This run uses the ASAP7 PDK with modified .lib files. The gates' delay, capacitance and power values were changed, so the results differ from those of the original ASAP7. The other PDK files (.lef, .gds, wire RC) are unchanged.

### src/rtl/calc_core_seq_pkg.sv
// Shared types and constants for the calculator core.
// Divider support is selected by the CALC_DIV_EN macro in the core and divider files.
package calc_pkg;

    typedef enum logic [2:0] {
        ENTER_A,
        ENTER_B,
        COMPUTE,
        DIVIDE,
        SHOW
    } state_t;

    typedef enum logic [1:0] {
        ADD,
        SUB,
        MUL,
        DIV
    } op_t;

    localparam logic [1:0] PH_ENTER_A = 2'd0;
    localparam logic [1:0] PH_ENTER_B = 2'd1;
    localparam logic [1:0] PH_SHOW    = 2'd2;
    localparam logic [1:0] PH_BUSY    = 2'd3;

    // Returned at 32 bits; callers cast down to their operand width.
    function automatic logic [31:0] pow10(input int i);
        logic [31:0] r;
        r = 32'd1;
        for (int k = 0; k < i; k++) begin
            r = r * 32'd10;
        end
        return r;
    endfunction

endpackage

### src/rtl/calc_core_seq_if.sv
// Button/slider inputs and display/status outputs of the calculator core.
interface calc_core_seq_if #(
    parameter int WIDTH  = 14,
    parameter int DIGITS = 4
);
    logic              btn_ent;
    logic              btn_clr;
    logic [DIGITS-1:0] digit_inc;
    logic [1:0]        op_sel;
    logic [WIDTH-1:0]  display_value;
    logic [1:0]        phase;
    logic              neg;
    logic              ovf;
    logic              err;
    logic              busy;

    modport master (
        output btn_ent, btn_clr, digit_inc, op_sel,
        input  display_value, phase, neg, ovf, err, busy
    );

    modport slave (
        input  btn_ent, btn_clr, digit_inc, op_sel,
        output display_value, phase, neg, ovf, err, busy
    );
endinterface

### src/rtl/calc_core_seq_divider.sv
// WIDTH-cycle restoring divider, one quotient bit per cycle, MSB first.
// Only compiled into the core when CALC_DIV_EN is defined.
module calc_divider #(
    parameter int WIDTH = 14
) (
    input  logic             clk,
    input  logic             reset,
    input  logic             start,
    input  logic [WIDTH-1:0] dividend,
    input  logic [WIDTH-1:0] divisor,
    output logic             busy,
    output logic             done,
    output logic [WIDTH-1:0] quotient
);
    localparam int CNT_W = $clog2(WIDTH + 1);

    logic [WIDTH-1:0] rem;
    logic [WIDTH-1:0] q;
    logic [WIDTH-1:0] dvs;
    logic [CNT_W-1:0] cnt;
    logic [WIDTH:0]   rem_sh;
    logic [WIDTH:0]   diff;
    logic             ge;

    // Negative trial difference shows up as a set MSB; restore by keeping rem_sh.
    always_comb begin
        rem_sh = {rem, q[WIDTH-1]};
        diff   = rem_sh - {1'b0, dvs};
        ge     = ~diff[WIDTH];
    end

    // done marks the cycle whose step yields the final quotient bit.
    assign busy     = (cnt != '0);
    assign done     = (cnt == CNT_W'(1));
    assign quotient = {q[WIDTH-2:0], ge};

    always_ff @(posedge clk) begin
        if (reset) begin
            rem <= '0;
            q   <= '0;
            dvs <= '0;
            cnt <= '0;
        end else if (start) begin
            rem <= '0;
            q   <= dividend;
            dvs <= divisor;
            cnt <= CNT_W'(WIDTH);
        end else if (cnt != '0) begin
            rem <= ge ? diff[WIDTH-1:0] : rem_sh[WIDTH-1:0];
            q   <= {q[WIDTH-2:0], ge};
            cnt <= cnt - CNT_W'(1);
        end
    end
endmodule

### src/rtl/calc_core_seq.sv
// Calculator core: digit-by-digit operand entry, add/sub/mul in one cycle, optional divide.
// Define CALC_DIV_EN to build in the restoring divider and the DIVIDE state.
//
// state   | meaning
// ENTER_A | entering operand A, display A
// ENTER_B | entering operand B, display B
// COMPUTE | one-cycle arithmetic or divider launch, display holds B
// DIVIDE  | divider running, display holds B
// SHOW    | result and flags displayed
module calc_core_seq
    import calc_pkg::*;
#(
    parameter int WIDTH     = 14,
    parameter int DIGITS    = 4,
    parameter int MAX_VALUE = 10**DIGITS - 1
) (
    input  logic            clk,
    input  logic            reset,
    calc_core_seq_if.slave  bus
);
    localparam logic [WIDTH-1:0]   MAX_W = WIDTH'(MAX_VALUE);
    localparam logic [WIDTH:0]     MAX_E = (WIDTH+1)'(MAX_VALUE);
    localparam logic [2*WIDTH-1:0] MAX_L = (2*WIDTH)'(MAX_VALUE);

    state_t           state, state_n;
    op_t              op, op_n;
    logic [WIDTH-1:0] a, b, a_n, b_n;

    logic [WIDTH:0]   inc_sum;
    logic [WIDTH:0]   cur_sum;
    logic [WIDTH-1:0] cur_inc;

    logic [2*WIDTH-1:0] a_l, b_l, mag;
    logic               mag_neg;

    logic [WIDTH-1:0] disp_n;
    logic [1:0]       phase_n;
    logic             neg_n, ovf_n, err_n, busy_n;

`ifdef CALC_DIV_EN
    logic             div_start;
    logic             div_busy;
    logic             div_done;
    logic [WIDTH-1:0] div_quotient;

    calc_divider #(.WIDTH(WIDTH)) u_div (
        .clk      (clk),
        .reset    (reset),
        .start    (div_start),
        .dividend (a),
        .divisor  (b),
        .busy     (div_busy),
        .done     (div_done),
        .quotient (div_quotient)
    );
`endif

    // All set digit pulses are summed first, then the operand wraps once.
    always_comb begin
        inc_sum = '0;
        for (int i = 0; i < DIGITS; i++) begin
            if (bus.digit_inc[i]) inc_sum = inc_sum + (WIDTH+1)'(pow10(i));
        end
        cur_sum = {1'b0, (state == ENTER_B) ? b : a} + inc_sum;
        if (cur_sum > MAX_E) cur_sum = cur_sum - (MAX_E + (WIDTH+1)'(1));
        cur_inc = cur_sum[WIDTH-1:0];
    end

    always_comb begin
        a_l     = (2*WIDTH)'(a);
        b_l     = (2*WIDTH)'(b);
        mag     = '0;
        mag_neg = 1'b0;
        case (op)
            ADD: mag = a_l + b_l;
            SUB: begin
                mag_neg = (b_l > a_l);
                mag     = mag_neg ? (b_l - a_l) : (a_l - b_l);
            end
            MUL: mag = a_l * b_l;
            default: mag = '0;
        endcase
    end

    always_ff @(posedge clk) begin
        if (reset) begin
            state             <= ENTER_A;
            op                <= ADD;
            a                 <= '0;
            b                 <= '0;
            bus.display_value <= '0;
            bus.phase         <= PH_ENTER_A;
            bus.neg           <= 1'b0;
            bus.ovf           <= 1'b0;
            bus.err           <= 1'b0;
            bus.busy          <= 1'b0;
        end else begin
            state             <= state_n;
            op                <= op_n;
            a                 <= a_n;
            b                 <= b_n;
            bus.display_value <= disp_n;
            bus.phase         <= phase_n;
            bus.neg           <= neg_n;
            bus.ovf           <= ovf_n;
            bus.err           <= err_n;
            bus.busy          <= busy_n;
        end
    end

    always_comb begin
        state_n = state;
        op_n    = op;
        a_n     = a;
        b_n     = b;
`ifdef CALC_DIV_EN
        div_start = 1'b0;
`endif
        case (state)
            ENTER_A: begin
                if (bus.btn_clr) begin
                    a_n = '0;
                end else begin
                    a_n = cur_inc;
                    if (bus.btn_ent) state_n = ENTER_B;
                end
            end
            ENTER_B: begin
                if (bus.btn_clr) begin
                    b_n = '0;
                end else begin
                    b_n = cur_inc;
                    if (bus.btn_ent) begin
                        state_n = COMPUTE;
                        op_n    = op_t'(bus.op_sel);
                    end
                end
            end
            COMPUTE: begin
                state_n = SHOW;
`ifdef CALC_DIV_EN
                if (op == DIV && b != '0) begin
                    state_n   = DIVIDE;
                    div_start = 1'b1;
                end
`endif
            end
`ifdef CALC_DIV_EN
            // The !div_busy term only guards against a stuck divider.
            DIVIDE: if (div_done || !div_busy) state_n = SHOW;
`endif
            SHOW: begin
                if (bus.btn_clr) begin
                    a_n     = '0;
                    b_n     = '0;
                    state_n = ENTER_A;
                end else if (bus.btn_ent) begin
                    state_n = ENTER_A;
                end
            end
            default: state_n = ENTER_A;
        endcase
    end

    always_comb begin
        disp_n = '0;
        neg_n  = 1'b0;
        ovf_n  = 1'b0;
        err_n  = 1'b0;
        busy_n = (state_n == COMPUTE) || (state_n == DIVIDE);
        case (state_n)
            ENTER_A: phase_n = PH_ENTER_A;
            ENTER_B: phase_n = PH_ENTER_B;
            SHOW:    phase_n = PH_SHOW;
            default: phase_n = PH_BUSY;
        endcase
        case (state_n)
            ENTER_A:          disp_n = a_n;
            ENTER_B:          disp_n = b_n;
            COMPUTE, DIVIDE:  disp_n = b_n;
            SHOW: begin
                if (state == SHOW) begin
                    disp_n = bus.display_value;
                    neg_n  = bus.neg;
                    ovf_n  = bus.ovf;
                    err_n  = bus.err;
                end else if (state == COMPUTE) begin
                    if (op == DIV) begin
                        // Reached only on divide by zero or without a divider.
                        err_n = 1'b1;
                    end else begin
                        neg_n  = mag_neg;
                        ovf_n  = (mag > MAX_L);
                        disp_n = (mag > MAX_L) ? MAX_W : mag[WIDTH-1:0];
                    end
                end else begin
`ifdef CALC_DIV_EN
                    disp_n = div_quotient;
`endif
                end
            end
            default: disp_n = '0;
        endcase
    end
endmodule

### src/flat_wrapper.sv
// flat-port wrapper written by rule: the top's interface ports become plain ports
module calc_core_seq_flat import calc_pkg::*;
#(
    parameter int WIDTH     = 14,
    parameter int DIGITS    = 4,
    parameter int MAX_VALUE = 10**DIGITS - 1
)
  (clk, reset, bus_btn_ent, bus_btn_clr, bus_digit_inc, bus_op_sel, bus_display_value, bus_phase, bus_neg, bus_ovf, bus_err, bus_busy);
  calc_core_seq_if #(.WIDTH(WIDTH), .DIGITS(DIGITS)) bus_i ();
  input  logic clk;
  input  logic reset;
  input wire logic [$bits(bus_i.btn_ent)-1:0] bus_btn_ent;
  input wire logic [$bits(bus_i.btn_clr)-1:0] bus_btn_clr;
  input wire logic [$bits(bus_i.digit_inc)-1:0] bus_digit_inc;
  input wire logic [$bits(bus_i.op_sel)-1:0] bus_op_sel;
  output wire logic [$bits(bus_i.display_value)-1:0] bus_display_value;
  output wire logic [$bits(bus_i.phase)-1:0] bus_phase;
  output wire logic [$bits(bus_i.neg)-1:0] bus_neg;
  output wire logic [$bits(bus_i.ovf)-1:0] bus_ovf;
  output wire logic [$bits(bus_i.err)-1:0] bus_err;
  output wire logic [$bits(bus_i.busy)-1:0] bus_busy;
  assign bus_i.btn_ent = bus_btn_ent;
  assign bus_i.btn_clr = bus_btn_clr;
  assign bus_i.digit_inc = bus_digit_inc;
  assign bus_i.op_sel = bus_op_sel;
  assign bus_display_value = bus_i.display_value;
  assign bus_phase = bus_i.phase;
  assign bus_neg = bus_i.neg;
  assign bus_ovf = bus_i.ovf;
  assign bus_err = bus_i.err;
  assign bus_busy = bus_i.busy;
  calc_core_seq #(.WIDTH(WIDTH), .DIGITS(DIGITS), .MAX_VALUE(MAX_VALUE)) u_core (.clk(clk), .reset(reset), .bus(bus_i));
endmodule
### config.mk
export PLATFORM = asap7
export DESIGN_NAME = calc_core_seq_flat
export DESIGN_NICKNAME = d
export VERILOG_FILES = /design/src/rtl/calc_core_seq_pkg.sv /design/src/rtl/calc_core_seq_if.sv /design/src/rtl/calc_core_seq_divider.sv /design/src/rtl/calc_core_seq.sv /design/src/flat_wrapper.sv
export SDC_FILE = /design/constraint.sdc
export NUM_CORES = 1
export LEC_CHECK = 0
export BUFFER_PORTS_ARGS = -buffer_cell BUFx2_ASAP7_75t_R
export CORE_AREA = 1 1 29 29.2
export CORNER = TC
export DETAILED_ROUTE_END_ITERATION = 16
export DIE_AREA = 0 0 30 30.2
export GPL_ROUTABILITY_DRIVEN = 0
export PLACE_DENSITY = 0.37
export SLEW_MARGIN = 20
export SYNTH_ARGS = -nofsm -noshare
export SYNTH_HDL_FRONTEND = slang
export SYNTH_HIERARCHICAL = 1
export SYNTH_MINIMUM_KEEP_SIZE = 0
export SYNTH_SLANG_ARGS = --single-unit
export TC_NLDM_LIB_FILES = /design/modified/asap7sc7p5t_AO_RVT_TT_nldm_211120.lib /design/modified/asap7sc7p5t_INVBUF_RVT_TT_nldm_220122.lib /design/modified/asap7sc7p5t_OA_RVT_TT_nldm_211120.lib /design/modified/asap7sc7p5t_SIMPLE_RVT_TT_nldm_211120.lib /design/modified/asap7sc7p5t_SEQ_RVT_TT_nldm_220123.lib
### constraint.sdc
# times in ps, capacitances in fF
create_clock -name clk -period 1549 [get_ports clk]
set_input_delay 0 -clock clk [delete_from_list [all_inputs] [get_ports clk]]
set_output_delay 0 -clock clk [all_outputs]
set_load 1 [all_outputs]
### asap7_excerpts/config.mk
# From asap7/config.mk (excerpt)
# The design's config.mk overrides what is set with ?=.
export DONT_USE_CELLS          = *x1p*_ASAP7* *xp*_ASAP7*
export DONT_USE_CELLS          += SDF* ICG*
export IO_PLACER_H             ?= M4
export IO_PLACER_V             ?= M5
export PLACE_DENSITY ?= 0.60
export MIN_ROUTING_LAYER       ?= M2
export MIN_CLK_ROUTING_LAYER   ?= M4
export MAX_ROUTING_LAYER       ?= M7
### asap7_excerpts/tech.lef
# From asap7/lef/asap7_tech_1x_201209.lef (excerpt)
LAYER M1
  TYPE ROUTING ;
  DIRECTION VERTICAL ;
  PITCH 0.036 ;
  WIDTH 0.018 ;
END M1
LAYER M2
  TYPE ROUTING ;
  DIRECTION HORIZONTAL ;
  WIDTH 0.018 ;
  PITCH 0.045 0.036 ;
END M2
LAYER M3
  TYPE ROUTING ;
  DIRECTION VERTICAL ;
  PITCH 0.036 ;
  WIDTH 0.018 ;
END M3
LAYER M4
  TYPE ROUTING ;
  DIRECTION HORIZONTAL ;
  PITCH 0.048 ;
  WIDTH 0.024 ;
END M4
LAYER M5
  TYPE ROUTING ;
  DIRECTION VERTICAL ;
  PITCH 0.048 ;
  WIDTH 0.024 ;
END M5
LAYER M6
  TYPE ROUTING ;
  DIRECTION HORIZONTAL ;
  PITCH 0.064 ;
  WIDTH 0.032 ;
END M6
LAYER M7
  TYPE ROUTING ;
  DIRECTION VERTICAL ;
  PITCH 0.064 ;
  WIDTH 0.032 ;
  TYPE ROUTING ;
  DIRECTION VERTICAL ;
END M7
# From asap7/lef/asap7sc7p5t_28_R_1x_220121a.lef (excerpt)
SITE asap7sc7p5t
  CLASS CORE ;
  SIZE 0.054 BY 0.270 ;
END asap7sc7p5t
### asap7_excerpts/setRC.tcl
# From asap7/setRC.tcl (excerpt)
# Resistance in kohm and capacitance in fF, per um of wire. Final timing uses extracted values instead.
set_layer_rc -layer M2 -resistance 4.62311E-02 -capacitance 1.84542E-01
set_layer_rc -layer M3 -resistance 3.63251E-02 -capacitance 1.53955E-01
set_layer_rc -layer M4 -resistance 2.03083E-02 -capacitance 1.89434E-01
set_layer_rc -layer M5 -resistance 1.93005E-02 -capacitance 1.71593E-01
set_layer_rc -layer M6 -resistance 1.18619E-02 -capacitance 1.76146E-01
set_layer_rc -layer M7 -resistance 1.25311E-02 -capacitance 1.47030E-01
set_wire_rc -signal -resistance 3.23151E-02 -capacitance 1.73323E-01
set_wire_rc -clock -resistance 5.13971E-02 -capacitance 1.44549E-01
### asap7_excerpts/modified/cells.lib
/* Modified .lib (not the original ASAP7 values) */
/* Excerpt of the modified library that the flow read. Cells: for some kinds of gate, the type with
   the most instances after synthesis of run 1. It also covers part of the worst setup path after
   layout of run 1. Some of that path's arcs have their delay table, with only the index points near
   the path's slews and loads. Of an arc's conditions, only those that set its delay on the path are
   kept. Further tables are examples, with their first few index points only. Units and nominal
   conditions, the same in each file, are given once. Everything else is left out. */
/* /design/modified/asap7sc7p5t_AO_RVT_TT_nldm_211120.lib (modified) */
library (asap7sc7p5t_AO_RVT_TT_nldm_211120) {
  delay_model : table_lookup;
  capacitive_load_unit (1,ff);
  leakage_power_unit : "1pW";
  time_unit : "1ps";
  voltage_unit : "1V";
  input_threshold_pct_fall : 50;
  input_threshold_pct_rise : 50;
  nom_voltage : 0.7;
  output_threshold_pct_fall : 50;
  output_threshold_pct_rise : 50;
  slew_lower_threshold_pct_fall : 10;
  slew_lower_threshold_pct_rise : 10;
  slew_upper_threshold_pct_fall : 90;
  slew_upper_threshold_pct_rise : 90;
  lu_table_template (delay_template_7x7_x1) {
    variable_1 : input_net_transition;
    variable_2 : total_output_net_capacitance;
  }
  cell (AO21x1_ASAP7_75t_R) {
    area : 0.08748;
    leakage_power () {
      value : 168.653;
    }
    pin (Y) {
      direction : output;
      function : "(A1 * A2) + (B)";
      timing () {
        related_pin : "A2";
        timing_sense : positive_unate;
        timing_type : combinational;
        cell_fall (delay_template_7x7_x1) {
          index_1 ("20, 40");
          index_2 ("0.72, 1.44");
          values ( \
            "25.9058, 29.2489", \
            "31.3865, 34.8731" \
          );
        }
      }
    }
    pin (A1) {
      direction : input;
      capacitance : 0.489302;
    }
    pin (A2) {
      direction : input;
      capacitance : 0.501618;
    }
    pin (B) {
      direction : input;
      capacitance : 0.502249;
    }
  }
}
/* /design/modified/asap7sc7p5t_INVBUF_RVT_TT_nldm_220122.lib (modified) */
library (asap7sc7p5t_INVBUF_RVT_TT_nldm_211120) {
  lu_table_template (delay_template_7x7_x1) {
    variable_1 : input_net_transition;
    variable_2 : total_output_net_capacitance;
  }
  cell (BUFx2_ASAP7_75t_R) {
    area : 0.0729;
    leakage_power () {
      value : 181.447;
    }
    pin (Y) {
      direction : output;
      function : "A";
      timing () {
        related_pin : "A";
        timing_sense : positive_unate;
        timing_type : combinational;
        cell_rise (delay_template_7x7_x1) {
          index_1 ("5, 10");
          index_2 ("1.44, 2.88");
          values ( \
            "23.4806, 28.0777", \
            "25.9453, 30.4459" \
          );
        }
      }
    }
    pin (A) {
      direction : input;
      capacitance : 0.464823;
    }
  }
  cell (INVx1_ASAP7_75t_R) {
    area : 0.04374;
    leakage_power () {
      value : 59.3442;
    }
    pin (Y) {
      direction : output;
      function : "!A";
      timing () {
        related_pin : "A";
        timing_sense : negative_unate;
        timing_type : combinational;
        cell_fall (delay_template_7x7_x1) {
          index_1 ("40, 80");
          index_2 ("1.44, 2.88, 5.76");
          values ( \
            "23.3476, 32.204, 45.9142", \
            "31.0704, 43.4875, 61.7567" \
          );
        }
      }
    }
    pin (A) {
      direction : input;
      capacitance : 0.68812;
    }
  }
}
/* /design/modified/asap7sc7p5t_OA_RVT_TT_nldm_211120.lib (modified) */
library (asap7sc7p5t_OA_RVT_TT_nldm_211120) {
  lu_table_template (delay_template_7x7_x1) {
    variable_1 : input_net_transition;
    variable_2 : total_output_net_capacitance;
  }
  cell (OA21x2_ASAP7_75t_R) {
    area : 0.10206;
    leakage_power () {
      value : 231.169;
    }
    pin (Y) {
      direction : output;
      function : "(A1 * B) + (A2 * B)";
      timing () {
        related_pin : "A1";
        timing_sense : positive_unate;
        timing_type : combinational;
        cell_rise (delay_template_7x7_x1) {
          index_1 ("5, 10");
          index_2 ("1.44, 2.88, 5.76");
          values ( \
            "26.0833, 30.6437, 38.5592", \
            "27.964, 32.5214, 40.427" \
          );
        }
      }
    }
    pin (A1) {
      direction : input;
      capacitance : 0.560231;
    }
    pin (A2) {
      direction : input;
      capacitance : 0.59074;
    }
    pin (B) {
      direction : input;
      capacitance : 0.578381;
    }
  }
}
/* /design/modified/asap7sc7p5t_SIMPLE_RVT_TT_nldm_211120.lib (modified) */
library (asap7sc7p5t_SIMPLE_RVT_TT_nldm_211120) {
  lu_table_template (delay_template_7x7_x1) {
    variable_1 : input_net_transition;
    variable_2 : total_output_net_capacitance;
  }
  power_lut_template (power_template_7x7_x1) {
    variable_1 : input_transition_time;
    variable_2 : total_output_net_capacitance;
  }
  cell (AND2x2_ASAP7_75t_R) {
    area : 0.08748;
    leakage_power () {
      value : 139.301;
    }
    pin (Y) {
      direction : output;
      function : "(A * B)";
    }
    pin (A) {
      direction : input;
      capacitance : 0.405994;
    }
    pin (B) {
      direction : input;
      capacitance : 0.44211;
    }
  }
  cell (AND3x1_ASAP7_75t_R) {
    area : 0.08748;
    pin (Y) {
      direction : output;
      function : "(A * B * C)";
      timing () {
        related_pin : "A";
        timing_sense : positive_unate;
        timing_type : combinational;
        cell_rise (delay_template_7x7_x1) {
          index_1 ("20, 40, 80");
          index_2 ("0.72, 1.44");
          values ( \
            "28.1503, 32.1675", \
            "33.413, 37.5508", \
            "40.5292, 44.6753" \
          );
        }
      }
    }
    pin (A) {
      direction : input;
      capacitance : 0.495394;
    }
    pin (B) {
      direction : input;
      capacitance : 0.464533;
    }
    pin (C) {
      direction : input;
      capacitance : 0.463924;
    }
  }
  cell (FAx1_ASAP7_75t_R) {
    area : 0.20412;
    leakage_power () {
      value : 146.41;
    }
    pin (CON) {
      direction : output;
      function : "(!A * !B) + (!A * !CI) + (!B * !CI)";
      internal_power () {
        related_pin : "CI";
        when : "(!A * B)";
        rise_power (power_template_7x7_x1) {
          index_1 ("5, 10");
          index_2 ("0.72, 1.44");
          values ( \
            "0.235938, 0.236854", \
            "0.234269, 0.235076" \
          );
        }
      }
    }
    pin (SN) {
      direction : output;
      function : "(A * B * !CI) + (A * !B * CI) + (!A * B * CI) + (!A * !B * !CI)";
      timing () {
        related_pin : "CI";
        timing_sense : non_unate;
        timing_type : combinational;
        cell_fall (delay_template_7x7_x1) {
          index_1 ("20, 40, 80");
          index_2 ("1.44, 2.88");
          values ( \
            "57.4328, 86.3616", \
            "64.0035, 92.8954", \
            "76.1586, 106.273" \
          );
        }
      }
    }
    pin (A) {
      direction : input;
      capacitance : 1.66253;
    }
    pin (B) {
      direction : input;
      capacitance : 1.81701;
    }
    pin (CI) {
      direction : input;
      capacitance : 1.35996;
    }
  }
  cell (NAND2x1_ASAP7_75t_R) {
    area : 0.08748;
    leakage_power () {
      value : 65.6896;
    }
    pin (Y) {
      direction : output;
      function : "(!A) + (!B)";
      timing () {
        related_pin : "B";
        timing_sense : negative_unate;
        timing_type : combinational;
        cell_rise (delay_template_7x7_x1) {
          index_1 ("40, 80, 160");
          index_2 ("0.72, 1.44");
          values ( \
            "21.6866, 27.465", \
            "29.4663, 37.4497", \
            "40.8654, 51.5955" \
          );
        }
      }
    }
    pin (A) {
      direction : input;
      capacitance : 1.00008;
    }
    pin (B) {
      direction : input;
      capacitance : 1.00023;
    }
  }
  cell (NOR2x1_ASAP7_75t_R) {
    area : 0.08748;
    leakage_power () {
      value : 78.7803;
    }
    pin (Y) {
      direction : output;
      function : "(!A * !B)";
      timing () {
        related_pin : "B";
        timing_sense : negative_unate;
        timing_type : combinational;
        cell_fall (delay_template_7x7_x1) {
          index_1 ("80, 160, 320");
          index_2 ("0.72, 1.44, 2.88, 5.76");
          values ( \
            "31.8977, 41.0176, 55.465, 76.9501", \
            "42.6208, 55.0652, 74.7209, 104.423", \
            "57.4578, 74.3932, 100.623, 141.352" \
          );
        }
      }
      internal_power () {
        related_pin : "B";
        rise_power (power_template_7x7_x1) {
          index_1 ("5, 10, 20");
          index_2 ("0.72, 1.44");
          values ( \
            "0.312471, 0.318595", \
            "0.302565, 0.311987", \
            "0.295762, 0.300784" \
          );
        }
      }
    }
    pin (A) {
      direction : input;
      capacitance : 0.951292;
    }
    pin (B) {
      direction : input;
      capacitance : 0.966321;
    }
  }
  cell (OR2x2_ASAP7_75t_R) {
    area : 0.08748;
    leakage_power () {
      value : 159.197;
    }
    pin (Y) {
      direction : output;
      function : "(A) + (B)";
    }
    pin (A) {
      direction : input;
      capacitance : 0.592859;
    }
    pin (B) {
      direction : input;
      capacitance : 0.609294;
    }
  }
  cell (OR5x1_ASAP7_75t_R) {
    area : 0.11664;
    pin (Y) {
      direction : output;
      function : "(A) + (B) + (C) + (D) + (E)";
      timing () {
        related_pin : "E";
        timing_sense : positive_unate;
        timing_type : combinational;
        cell_fall (delay_template_7x7_x1) {
          index_1 ("10, 20, 40");
          index_2 ("0.72, 1.44, 2.88, 5.76");
          values ( \
            "68.8645, 75.5555, 86.3386, 103.893", \
            "71.6539, 78.3525, 89.1268, 106.679", \
            "76.4352, 83.1541, 93.9131, 111.463" \
          );
        }
      }
    }
    pin (A) {
      direction : input;
      capacitance : 0.604493;
    }
    pin (B) {
      direction : input;
      capacitance : 0.54951;
    }
    pin (C) {
      direction : input;
      capacitance : 0.547567;
    }
    pin (D) {
      direction : input;
      capacitance : 0.548304;
    }
    pin (E) {
      direction : input;
      capacitance : 0.591954;
    }
  }
  cell (XNOR2x2_ASAP7_75t_R) {
    area : 0.16038;
    leakage_power () {
      value : 347.709;
    }
    pin (Y) {
      direction : output;
      function : "(A * B) + (!A * !B)";
      timing () {
        related_pin : "B";
        timing_sense : negative_unate;
        timing_type : combinational;
        when : "!A";
        cell_rise (delay_template_7x7_x1) {
          index_1 ("40, 80, 160");
          index_2 ("1.44, 2.88");
          values ( \
            "65.9207, 71.6996", \
            "77.8857, 83.6775", \
            "94.0676, 99.88" \
          );
        }
      }
      internal_power () {
        related_pin : "B";
        when : "!A";
        rise_power (power_template_7x7_x1) {
          index_1 ("5, 10");
          index_2 ("1.44, 2.88, 5.76");
          values ( \
            "0.714949, 0.726392, 0.737637", \
            "0.709169, 0.720138, 0.730971" \
          );
        }
      }
    }
    pin (A) {
      direction : input;
      capacitance : 0.894843;
    }
    pin (B) {
      direction : input;
      capacitance : 0.86512;
    }
  }
}
/* /design/modified/asap7sc7p5t_SEQ_RVT_TT_nldm_220123.lib (modified) */
library (asap7sc7p5t_SEQ_RVT_TT_nldm_220123) {
  lu_table_template (delay_template_7x7) {
    variable_1 : input_net_transition;
    variable_2 : total_output_net_capacitance;
  }
  cell (DFFHQNx1_ASAP7_75t_R) {
    area : 0.2916;
    leakage_power () {
      value : 181.492;
    }
    pin (QN) {
      direction : output;
      function : "IQN";
      timing () {
        related_pin : "CLK";
        timing_sense : non_unate;
        timing_type : rising_edge;
        cell_rise (delay_template_7x7) {
          index_1 ("20, 40, 80");
          index_2 ("11.52, 23.04");
          values ( \
            "132.116, 191.464", \
            "139.16, 198.487", \
            "148.821, 208.152" \
          );
        }
      }
    }
    pin (CLK) {
      direction : input;
      capacitance : 0.398778;
    }
    pin (D) {
      direction : input;
      capacitance : 0.46941;
    }
    ff (IQN,IQNN) {
      clocked_on : "CLK";
      next_state : "!D";
    }
  }
}
The following results are with the modified .lib, not the original.
**Cells and area after synthesis of run 1, for the excerpt's cell types**

Instances and area:

| library cell | number | area (µm²) |
|---|---|---|
| INVx1 | 290 | 12.685 |
| NOR2x1 | 212 | 18.546 |
| FAx1 | 141 | 28.781 |
| XNOR2x2 | 107 | 17.161 |
| BUFx2 | 102 | 7.436 |
| AND2x2 | 79 | 6.911 |
| AO21x1 | 79 | 6.911 |
| NAND2x1 | 75 | 6.561 |
| OR2x2 | 60 | 5.249 |
| AND3x1 | 55 | 4.811 |
| DFFHQNx1 | 52 | 15.163 |
| OA21x2 | 52 | 5.307 |
| OR5x1 | 8 | 0.933 |
| other types (37) | 427 | 57.372 |
| all cells | 1,739 | 193.827 |

**Worst setup path after layout of run 1, arc by arc**

Loads are pin plus wire capacitance. Wire resistance can move a delay away from a plain table lookup.

- Path kind: register to register
- Launch clock arrival: 72.6 ps

Arc by arc:

| library cell | timing arc | edge in and out | wire delay to the input (ps) | slew at the input (ps) | output load (fF) | arc delay (ps) |
|---|---|---|---|---|---|---|
| DFFHQNx1 | CLK->QN | rise->rise | 0.0 | 28.3 | 14.77 | 145.6 |
| NOR2x1 | B->Y | rise->fall | 10.0 | 193.7 | 1.77 | 64.0 |
| XNOR2x2 | B->Y | fall->rise | 0.1 | 73.8 | 1.09 | 74.6 |
| XNOR2x2 | B->Y | rise->fall | 0.1 | 22.2 | 1.59 | 68.3 |
| FAx1 | CI->CON | fall->rise | 0.1 | 23.4 | 1.69 | 33.6 |
| FAx1 | CON->SN | rise->fall | 0.0 | 53.2 | 0.77 | 21.5 |
| INVx1 | A->Y | fall->rise | 0.0 | 33.5 | 1.42 | 24.5 |
| FAx1 | CI->SN | rise->fall | 0.1 | 27.9 | 1.50 | 61.0 |
| INVx1 | A->Y | fall->rise | 0.2 | 51.7 | 1.90 | 33.4 |
| FAx1 | B->CON | rise->fall | 0.1 | 39.4 | 1.04 | 29.5 |
| FAx1 | CON->SN | fall->rise | 0.0 | 32.3 | 0.80 | 21.3 |
| INVx1 | A->Y | rise->fall | 0.1 | 41.3 | 1.87 | 26.2 |
| [... 4 more ...] | -- | -- | -- | -- | -- | -- |
| NAND2x1 | B->Y | fall->rise | 0.3 | 131.5 | 1.10 | 42.0 |
| AND3x1 | A->Y | rise->rise | 0.1 | 45.4 | 0.45 | 32.8 |
| AO22x1 | B2->Y | rise->rise | 0.0 | 12.1 | 3.06 | 36.4 |
| XOR2x2 | B->Y | rise->fall | 1.2 | 37.8 | 1.33 | 57.1 |
| OR4x1 | B->Y | fall->fall | 0.2 | 20.3 | 0.74 | 55.8 |
| OR5x1 | E->Y | fall->fall | 0.1 | 20.8 | 1.05 | 74.9 |
| OR5x1 | E->Y | fall->fall | 0.2 | 27.4 | 0.65 | 72.8 |
| OR5x1 | E->Y | fall->fall | 0.0 | 22.6 | 4.63 | 99.3 |
| AND2x4 | B->Y | fall->fall | 2.4 | 69.0 | 4.48 | 40.9 |
| OR3x2 | B->Y | fall->fall | 0.4 | 16.2 | 3.19 | 61.6 |
| AO21x1 | A2->Y | fall->fall | 0.4 | 32.3 | 1.26 | 31.8 |
| AOI221x1 | B1->Y | fall->rise | 0.2 | 15.5 | 0.72 | 17.5 |

- Arrival: 1,534.6 ps
- Required time: 1,604.4 ps
- Slack: 69.7 ps

The following results are with the modified .lib, not the original.
==> results.sh, run 1 <==
export IMPL_ys_warn_count=33
export IMPL_cts_root_buffer="BUFx8"
export IMPL_period_needed_ps=1479
export IMPL_wl_m4_um=288
export IMPL_dieArea_um2=906
export IMPL_cp_start_kind="flip-flop"
export IMPL_grt_pass1_vias=13900
export IMPL_dr_total_vias=15300
export IMPL_ant_nets=0
export IMPL_post_place_ws_ps=50.1
export IMPL_max_freq_mhz=676
export IMPL_clkTransAtPathRegs_ps=29
export IMPL_ys_ff_latch=52
export IMPL_gr_total_overflow=0
export IMPL_synth_area_per_cell_um2=0.111
export IMPL_ir_drop_mv=0.529
export IMPL_port_buffers=29
export IMPL_maxSlewViolCount=0
export IMPL_clkLatencyLatePin_ps=75
export IMPL_start_util_pct=24.7
export IMPL_grt_start_max_net_pins=29
export IMPL_synth_ff_type="DFFHQNx1"
export IMPL_syn_nets=1890
export IMPL_cts_sinks=52
export IMPL_route_m3_wl_mm=3.04
export IMPL_end_kind="flip-flop"
export IMPL_vias_per_cell=7.65
export IMPL_wirelength_mm=6.01
export IMPL_drive_above_1_share_pct=33.2
export IMPL_area_growth_pct=5.14
export IMPL_cts_buffer_depth=2
export IMPL_p_per_area_nw_per_um2=1670
export IMPL_netlist_cell_type_count=50
export IMPL_fin_crit_sh_pct=95.5
export IMPL_p_leak_nw=223
export IMPL_cp_required_ps=1604
export IMPL_skew_ps=5.74
export IMPL_highest_layer="M5"
export IMPL_syn_inst=1739
export IMPL_yosys_area_top_type_share_pct=14.8
export IMPL_antennaDiodeCount=0
export IMPL_htree_levels=2
export IMPL_yosys_top_cells_count="290 x INVx1, 212 x NOR2x1, 141 x FAx1"
export IMPL_drcViolationCount=0
export IMPL_max_cap_viol_count=0
export IMPL_first_pass_iters=4
export IMPL_core_um2=785
export IMPL_synthTopCellsByArea="FAx1 15%, NOR2x1 9.6%, XNOR2x2 8.9%, DFFHQNx1 7.8%, INVx1 6.5%"
export IMPL_wl_m2_mm=2.59
export IMPL_status="finished, final reports clean"
export IMPL_regArea_um2=15.2
export IMPL_ys_async_sr_fraction_pct=0
export IMPL_setup_viol=0
export IMPL_worst_pin_slew_ps=240
export IMPL_syn_cell_area_um2=194
export IMPL_cts_tree="done"
export IMPL_rows=104
export IMPL_yosysSeqAreaShare_pct=7.82
export IMPL_worst_setup_path_type="flip-flop to flip-flop"
export IMPL_synthMostInstantiatedCell="INVx1"
export IMPL_final_hold_violation_count=0
export IMPL_yosysTopAreaCell="FAx1"
export IMPL_tns_ps=0
export IMPL_grtUsageTotal_pct=7.95
export IMPL_drtIter0Drc=318
export IMPL_final_setup_worst_slack_ps=69.7
export IMPL_multiInputGateArea_um2=158
export IMPL_relSlewSlack_pct=25.0
export IMPL_hold_class="primary input to flip-flop"
export IMPL_wl_per_cell_um=3.01
export IMPL_post_dp_hpwl_mm=4.94
export IMPL_grt_pass1_wl_mm=8.72
export IMPL_die_w_um=30
export IMPL_rsz0062_at_grt="no"
export IMPL_cts_buffers=5
export IMPL_cp_arrival_ps=1535
export IMPL_io_pin_count=30
export IMPL_nets=1889
export IMPL_path_max_fanout=11
export IMPL_die_h_um=30.2
export IMPL_cts_resized=0
export IMPL_nFillCells=3722
-- cells in the final DEF (no fill, tap or decap), types with 39 or more instances in the layout --
cell type	netlist	final
XOR2x2	39	39
AND2x2	79	79
NOR2x1	212	212
BUFx3	0	48
DFFHQNx1	52	50
AO21x1	79	79
AND3x1	55	55
INVx1	290	290
OR3x1	51	51
XNOR2x2	107	107
OA211x2	40	40
OR2x2	60	60
NAND2x1	75	75
MAJx2	40	40
OA21x2	52	52
FAx1	141	141
-- stage by stage --
step / utilization (%) / hold WS [ps] / instances / area [um^2] / power (W)
after floorplan: - / 23.9 / 1739 / 194 / 0.000279
after global placement: 25.7 / 47.3 / 1982 / 202 / 0.000312
after detailed placement: 25.7 / 47.2 / 1984 / 202 / 0.000312
after CTS: 25.9 / 0.362 / 1998 / 204 / 0.000341
after global routing: 25.9 / 7.15 / 2000 / 204 / 0.000350
final: 25.9 / 10.2 / 2000 / 204 / 0.000341
-- cell type report --
cell class / instances / area share [%]
multi-input cells: 1290 / 77.5
flip-flops and latches: 52 / 7.45
inverters: 290 / 6.22
repair buffers: 99 / 4.42
well taps: 261 / 3.73
clock buffers: 5 / 0.429
clock inverters: 3 / 0.243
-- registers in the layout, indices dropped and copies added (netlist names) --
signal                    count
u_core/op                     2
u_core/bus.err                1
u_core/bus.busy               1
u_core/b                     14
u_core/a                     14
u_core/bus.neg                1
u_core/bus.display_value     14
u_core/bus.phase              2
u_core/bus.ovf                1
u_core/state                  2
-- where the power goes --
| group | internal [W] | switching (W) | total, W |
|---|---|---|---|
| Clock | 0.0000153 | 0.0000159 | 0.0000312 |
| Sequential | 0.0000863 | 0.00000645 | 0.0000928 |
| Combinational | 0.000116 | 0.000101 | 0.000217 |
| Total | 0.000217 | 0.000123 | 0.000341 |
-- what timing repair did --
item                                    in CTS  in global routing
setup buffers                                0                  1
endpoints found under the setup margin       0                  6
hold buffers                                 6                  1
hold endpoints to repair                     4                  1
-- per-layer routing --
metal,GRT usage (%),up-vias
M7,0,-
M6,0,0
M5,1.01,0
M4,0.889,64
M3,16.9,617
M2,19.4,9204
M1,-,5420
-- worst paths after layout --
path / startpoint / slack, ps / to / depth (start not counted)
worst max-delay path: u_core/b[6] / 70 / u_core/bus.display_value[6] / 24
worst min-delay path: bus_op_sel[0] / 10 / u_core/op[0] / 4
worst max register to register: u_core/b[6] / 70 / u_core/bus.display_value[6] / 24
worst min register to register: u_core/bus.display_value[10] / 80 / u_core/bus.display_value[10] / 1
-- worst max-delay path, stage by stage (launching register included) --
cell and delay, ps:
DFFHQNx1 146, NOR2x1 64, XNOR2x2 75, XNOR2x2 68
FAx1 55, INVx1 25, FAx1 61, INVx1 33
FAx1 51, INVx1 26, FAx1 77, INVx1 27
FAx1 115, NAND2x1 42, AND3x1 33, AO22x1 36
XOR2x2 57, OR4x1 56, OR5x1 75, OR5x1 73
OR5x1 99, AND2x4 41, OR3x2 62, AO21x1 32
AOI221x1 18
-- logic make-up (layout without fill, tap and decap cells) --
kind of cell | after synthesis | count (layout) | synth area share (%)
simple gates | 599 | 599 | 28.1
flops | 52 | 52 | 7.82
buf+inv | 397 | 397 | 10.7
compound gates | 358 | 358 | 23.3
fa+ha+maj | 182 | 182 | 17.6
xor+xnor | 151 | 151 | 12.5
Note: power is estimated with default switching activity, not from simulation.
==> run 2: changes to the inputs <==
CORE_AREA = 1 1 20.8 21   (was 1 1 29 29.2)
DIE_AREA = 0 0 21.8 22   (was 0 0 30 30.2)
PLACE_DENSITY = 0.64   (was 0.37)
The following results are with the modified .lib, not the original.
==> run 2 against run 1 <==
Against the previous run: routed wire length down 19%; utilization increased by 25 points; largest power group unchanged; worst setup slack lost 6.4 ps; final cell count decreased by 6.1%; clock power down 31%; first-iteration DRC count up 15%; cell area is 2.5% lower; clock skew increased by 1.5 ps; die area decreased by 47%; sequential share of layout area up 0.17 points; register-to-register slack got worse by 6 ps.
==> results.sh, run 2 (synthesis gave the netlist of run 1 again) <==
export IMPL_clkLatencyLatePin_ps=86
export IMPL_status="finished, final reports clean"
export IMPL_placedCellCount=1859
export IMPL_wl_m2_mm=1.64
export IMPL_tns_ps=0
export IMPL_final_hold_violation_count=0
export IMPL_wl_per_cell_um=2.60
export IMPL_port_buffers=29
export IMPL_cp_top_family="simple AND/OR/NAND/NOR gates"
export IMPL_relSlewSlack_pct=24.5
export IMPL_reg_largest_list="u_core/a x14, u_core/b x14, u_core/bus.display_value x14"
export IMPL_first_pass_iters=4
export IMPL_cts_root_buffer="BUFx4"
export IMPL_start_util_pct=49.8
export IMPL_cp_start_kind="flip-flop"
export IMPL_die_h_um=22
export IMPL_worst_setup_path_type="flip-flop to flip-flop"
export IMPL_instances_no_fill=1878
export IMPL_htree_levels=2
export IMPL_cpMaxStageDelayCell="DFFHQNx1"
export IMPL_layout_common_cells="290 x INVx1, 212 x NOR2x1, 141 x FAx1"
export IMPL_rsz0062_at_grt="no"
export IMPL_drive_above_1_share_pct=32.9
export IMPL_grtUsageTotal_pct=12.2
export IMPL_grt_start_max_net_pins=28
export IMPL_wl_m4_um=555
export IMPL_antennaDiodeCount=0
export IMPL_wirelength_mm=4.88
export IMPL_route_m3_wl_mm=2.50
export IMPL_ant_nets=0
export IMPL_period_needed_ps=1486
export IMPL_post_dp_hpwl_mm=4.00
export IMPL_worst_pin_slew_ps=242
export IMPL_cp_required_ps=1623
export IMPL_dieArea_um2=480
export IMPL_area_growth_pct=2.56
export IMPL_rrSetupSlack_ps=63
export IMPL_hold_class="primary input to flip-flop"
export IMPL_io_pin_count=30
export IMPL_cts_buffer_depth=2
export IMPL_dr_total_vias=15200
export IMPL_critical_path_cell_chain="NOR2x1 -> XNOR2x2 -> XNOR2x2 -> FAx1 -> INVx1 -> FAx1 -> XNOR2x2 -> XNOR2x2 -> FAx1 -> FAx1 -> FAx1 -> INVx1 -> OA211x2 -> OAI21x1 -> AO22x1 -> XOR2x2 -> OR4x1 -> OR5x1 -> OR5x1 -> OR5x1 -> AND2x4 -> OR3x2 -> NAND2x1 -> OA21x2"
export IMPL_critPathMaxStageDelay_ps=156
export IMPL_skew_ps=7.27
export IMPL_maxSlewViolCount=0
export IMPL_cts_buffers=5
export IMPL_grt_pass1_vias=13900
export IMPL_gr_total_overflow=0
export IMPL_path_max_fanout=14
export IMPL_end_kind="flip-flop"
export IMPL_cts_tree="done"
export IMPL_multiInputGateArea_um2=158
export IMPL_drcViolationCount=0
export IMPL_cp_arrival_ps=1559
export IMPL_die_w_um=21.8
export IMPL_nFillCells=2198
export IMPL_core_um2=390
export IMPL_setup_viol=0
export IMPL_path_buf_inv=2
export IMPL_p_per_area_nw_per_um2=1640
export IMPL_vias_per_cell=8.07
export IMPL_grt_pass1_wl_mm=7.46
export IMPL_cts_sinks=52
export IMPL_nets=1882
export IMPL_fin_crit_sh_pct=95.9
export IMPL_clkTransAtPathRegs_ps=36
export IMPL_cp_common_cell="FAx1"
export IMPL_final_common_cell="INVx1"
export IMPL_p_leak_nw=219
export IMPL_rows=73
export IMPL_ir_drop_mv=0.828
export IMPL_max_freq_mhz=673
export IMPL_max_cap_viol_count=0
export IMPL_drtIter0Drc=365
export IMPL_regArea_um2=15.2
export IMPL_holdWs_ps=3.77
[run 2: report_power, final]
group	total, W	internal, W	switching [W]
combinational	0.000210	0.000114	0.0000957
sequential	0.0000939	0.0000861	0.00000780
clock	0.0000215	0.00000880	0.0000127
[run 2: worst register-to-register path, stage by stage, from the launching register on]
cell and delay (ps):
DFFHQNx1 156, NOR2x1 74, XNOR2x2 75, XNOR2x2 69, FAx1 51, INVx1 27, FAx1 104, XNOR2x2 84
XNOR2x2 71, FAx1 34, FAx1 41, FAx1 44, INVx1 28, OA211x2 46, OAI21x1 19, AO22x1 38
XOR2x2 58, OR4x1 55, OR5x1 74, OR5x1 73, OR5x1 99, AND2x4 41, OR3x2 61, NAND2x1 23
OA21x2 31
[run 2: metrics by stage]
step                      total power, W  util (%)  setup slack (ps)  instance area (um^2)
final                           0.000326      51.0              63.4                   199
after floorplan                 0.000279         -               172                   194
after CTS                       0.000323      51.0              68.4                   198
after global routing            0.000332      51.0              22.4                   199
after global placement          0.000303      50.6              85.3                   197
after detailed placement        0.000304      50.6              64.6                   197
[run 2: metal layers]
| layer | up-vias | track usage [%] | part of all wire, % |
|---|---|---|---|
| M5 | 11 | 2.57 | 3.2 |
| M7 | - | 0.376 | 0.37 |
| M6 | 6 | 0.0129 | 0.041 |
| M1 | 5405 | - | - |
| M2 | 8480 | 26.8 | 34 |
| M3 | 1102 | 26.4 | 51 |
| M4 | 160 | 2.71 | 11 |
[run 2: final timing paths]
kind | endpoint | from | cells after the start
setup / recovery | u_core/bus.display_value[4] | u_core/b[4] | 24
hold reg to reg | u_core/bus.display_value[10] | u_core/bus.display_value[10] | 1
hold / removal | u_core/b[0] | bus_digit_inc[0] | 4
setup reg to reg | u_core/bus.display_value[4] | u_core/b[4] | 24
[run 2: repair_timing]
item | 4_1_cts | 5_1_grt
gates resized for setup | 0 | 0
setup buffers | 0 | 0
hold endpoints to repair | 11 | 0
hold buffers | 9 | 0
[run 2: cell type report]
class | count | area share (%)
multi-input cells | 1290 | 79.4
flip-flops and latches | 52 | 7.63
inverters | 290 | 6.38
repair buffers | 92 | 4.03
well taps | 146 | 2.14
clock buffers | 6 | 0.293
clock inverters | 2 | 0.0733
==> run 3: changes to the inputs <==
PLACE_DENSITY = not set   (was 0.64)
PLACE_DENSITY_LB_ADDON = 0.3   (was not set)
The following results are with the modified .lib, not the original.
==> run 3 against run 2 <==
Against the previous run: utilization fell by 0.10 points; combinational power barely moved; maximum frequency fell by 0.39%; via count barely moved; highest routed layer is now M5; critical path type unchanged; routed wire length fell by 2.9%; first-iteration DRC count rose by 3.8%.
==> results.sh, run 3 (synthesis gave the netlist of run 1 again) <==
export IMPL_post_dp_hpwl_mm=3.91
export IMPL_reg_largest_list="u_core/a x14, u_core/b x14, u_core/bus.display_value x14"
export IMPL_grt_start_max_net_pins=29
export IMPL_cts_buffer_depth=2
export IMPL_placedCellCount=1856
export IMPL_tns_ps=0
export IMPL_final_hold_violation_count=0
export IMPL_maxSlewViolCount=0
export IMPL_nets=1878
export IMPL_cp_arrival_ps=1565
export IMPL_cts_sinks=52
export IMPL_multiInputGateArea_um2=158
export IMPL_die_h_um=22
export IMPL_fin_crit_sh_pct=96.3
export IMPL_worst_pin_slew_ps=244
export IMPL_path_max_fanout=14
export IMPL_wirelength_mm=4.74
export IMPL_end_kind="flip-flop"
export IMPL_clkTransAtPathRegs_ps=37
export IMPL_cellInternalPower_w=0.000209
export IMPL_port_buffers=29
export IMPL_io_pin_count=30
export IMPL_ant_nets=0
export IMPL_period_needed_ps=1491
export IMPL_clockPowerShare_pct=6.7
export IMPL_setup_viol=0
export IMPL_holdWs_ps=6.23
export IMPL_final_common_cell="INVx1"
export IMPL_cts_setup_buffers=0
export IMPL_rows=73
export IMPL_p_leak_nw=218
export IMPL_dieArea_um2=480
export IMPL_cp_start_kind="flip-flop"
export IMPL_vias_per_cell=8.10
export IMPL_dr_total_vias=15200
export IMPL_die_w_um=21.8
export IMPL_wl_per_cell_um=2.53
export IMPL_cts_root_buffer="BUFx4"
export IMPL_start_util_pct=49.8
export IMPL_switching_share_pct=35.7
export IMPL_p_sw_w=0.000116
export IMPL_cts_resized=0
export IMPL_grtUsageTotal_pct=11.8
export IMPL_drive_above_1_share_pct=32.7
export IMPL_drtIter0Drc=379
export IMPL_core_um2=390
export IMPL_first_pass_iters=5
export IMPL_rsz0062_at_grt="no"
export IMPL_cts_buffers=5
export IMPL_layout_common_cells="290 x INVx1, 212 x NOR2x1, 141 x FAx1"
export IMPL_area_growth_pct=2.35
export IMPL_cp_required_ps=1623
export IMPL_max_cap_viol_count=0
export IMPL_p_per_area_nw_per_um2=1640
export IMPL_gr_total_overflow=0
export IMPL_regArea_um2=15.2
export IMPL_relSlewSlack_pct=23.7
export IMPL_cts_tree="done"
export IMPL_p_seq_share_pct=28.8
export IMPL_clkLatencyLatePin_ps=85
export IMPL_ir_drop_mv=0.680
export IMPL_status="finished, final reports clean"
export IMPL_hold_class="primary input to flip-flop"
export IMPL_p_comb_share_pct=64.5
export IMPL_instances_no_fill=1874
export IMPL_drcViolationCount=0
export IMPL_cts_hold_buf=10
export IMPL_htree_levels=2
export IMPL_grt_pass1_wl_mm=7.33
export IMPL_worst_setup_path_type="flip-flop to flip-flop"
export IMPL_max_freq_mhz=670
export IMPL_skew_ps=6.96
export IMPL_antennaDiodeCount=0
export IMPL_nFillCells=2118
export IMPL_grt_pass1_vias=13800
==> run 3: cell count changes in the layout (fill, tap and decap cells not counted) <==
cell,delta
BUFx6f,-1
INVx4,-1
BUFx2,+1
BUFx3,-4
INVx5,+1
==> run 3: power groups by stage <==
stage | Clock [W] | Combinational, W | Sequential, W
3_3_place_gp | 0 | 0.000205 | 0.0000974
3_5_place_dp | 0 | 0.000206 | 0.0000974
5_1_grt | 0.0000226 | 0.000215 | 0.0000941
6_report | 0.0000217 | 0.000210 | 0.0000939
2_1_floorplan | 0 | 0.000188 | 0.0000913
4_1_cts | 0.0000217 | 0.000207 | 0.0000937
==> run 3: cell type report <==
cell class	count	share of cell area, %
Timing Repair Buffer	88	3.83
Tap cell	146	2.15
Inverter	290	6.39
Clock inverter	2	0.0808
Sequential cell	52	7.64
Clock buffer	6	0.294
Multi-Input combinational cell	1290	79.6
==> run 3: per-stage QoR <==
stage	total power, W	area (um^2)	utilization [%]	setup slack, ps
global route	0.000331	198	50.9	8.78
CTS	0.000322	198	50.9	60.7
finish	0.000325	198	50.9	57.5
floorplan	0.000279	194	-	172
detailed placement	0.000303	197	50.5	61.9
global placement	0.000302	197	50.5	75.3
==> run 3: path summary, 6_finish.rpt <==
kind                                      end  cells past startpoint                   startpoint  slack (ps)
setup / recovery  u_core/bus.display_value[4]                     24                  u_core/b[4]          58
hold / removal                    u_core/b[1]                      5             bus_digit_inc[1]           6
setup reg to reg  u_core/bus.display_value[4]                     24                  u_core/b[4]          58
hold reg to reg   u_core/bus.display_value[7]                      1  u_core/bus.display_value[7]          78
==> run 3: worst max-delay path: stages, from the launching register on <==
cell,delay (ps)
DFFHQNx1,156
NOR2x1,74
XNOR2x2,76
XNOR2x2,69
FAx1,51
INVx1,26
FAx1,103
XNOR2x2,83
XNOR2x2,70
FAx1,34
FAx1,41
FAx1,44
INVx1,27
OA211x2,46
OAI21x1,19
AO22x1,39
XOR2x2,57
OR4x1,56
OR5x1,75
OR5x1,73
OR5x1,101
AND2x4,41
OR3x2,60
NAND2x1,23
OA21x2,31
==> run 3: metal layers <==
layer,vias to the layer above,wire length (um),GRT usage (%)
M4,99,529,2.31
M3,1045,2480,26.1
M1,5398,-,-
M2,8630,1620,26.6
M5,0,114,1.82
M7,-,0,0
M6,0,0,0
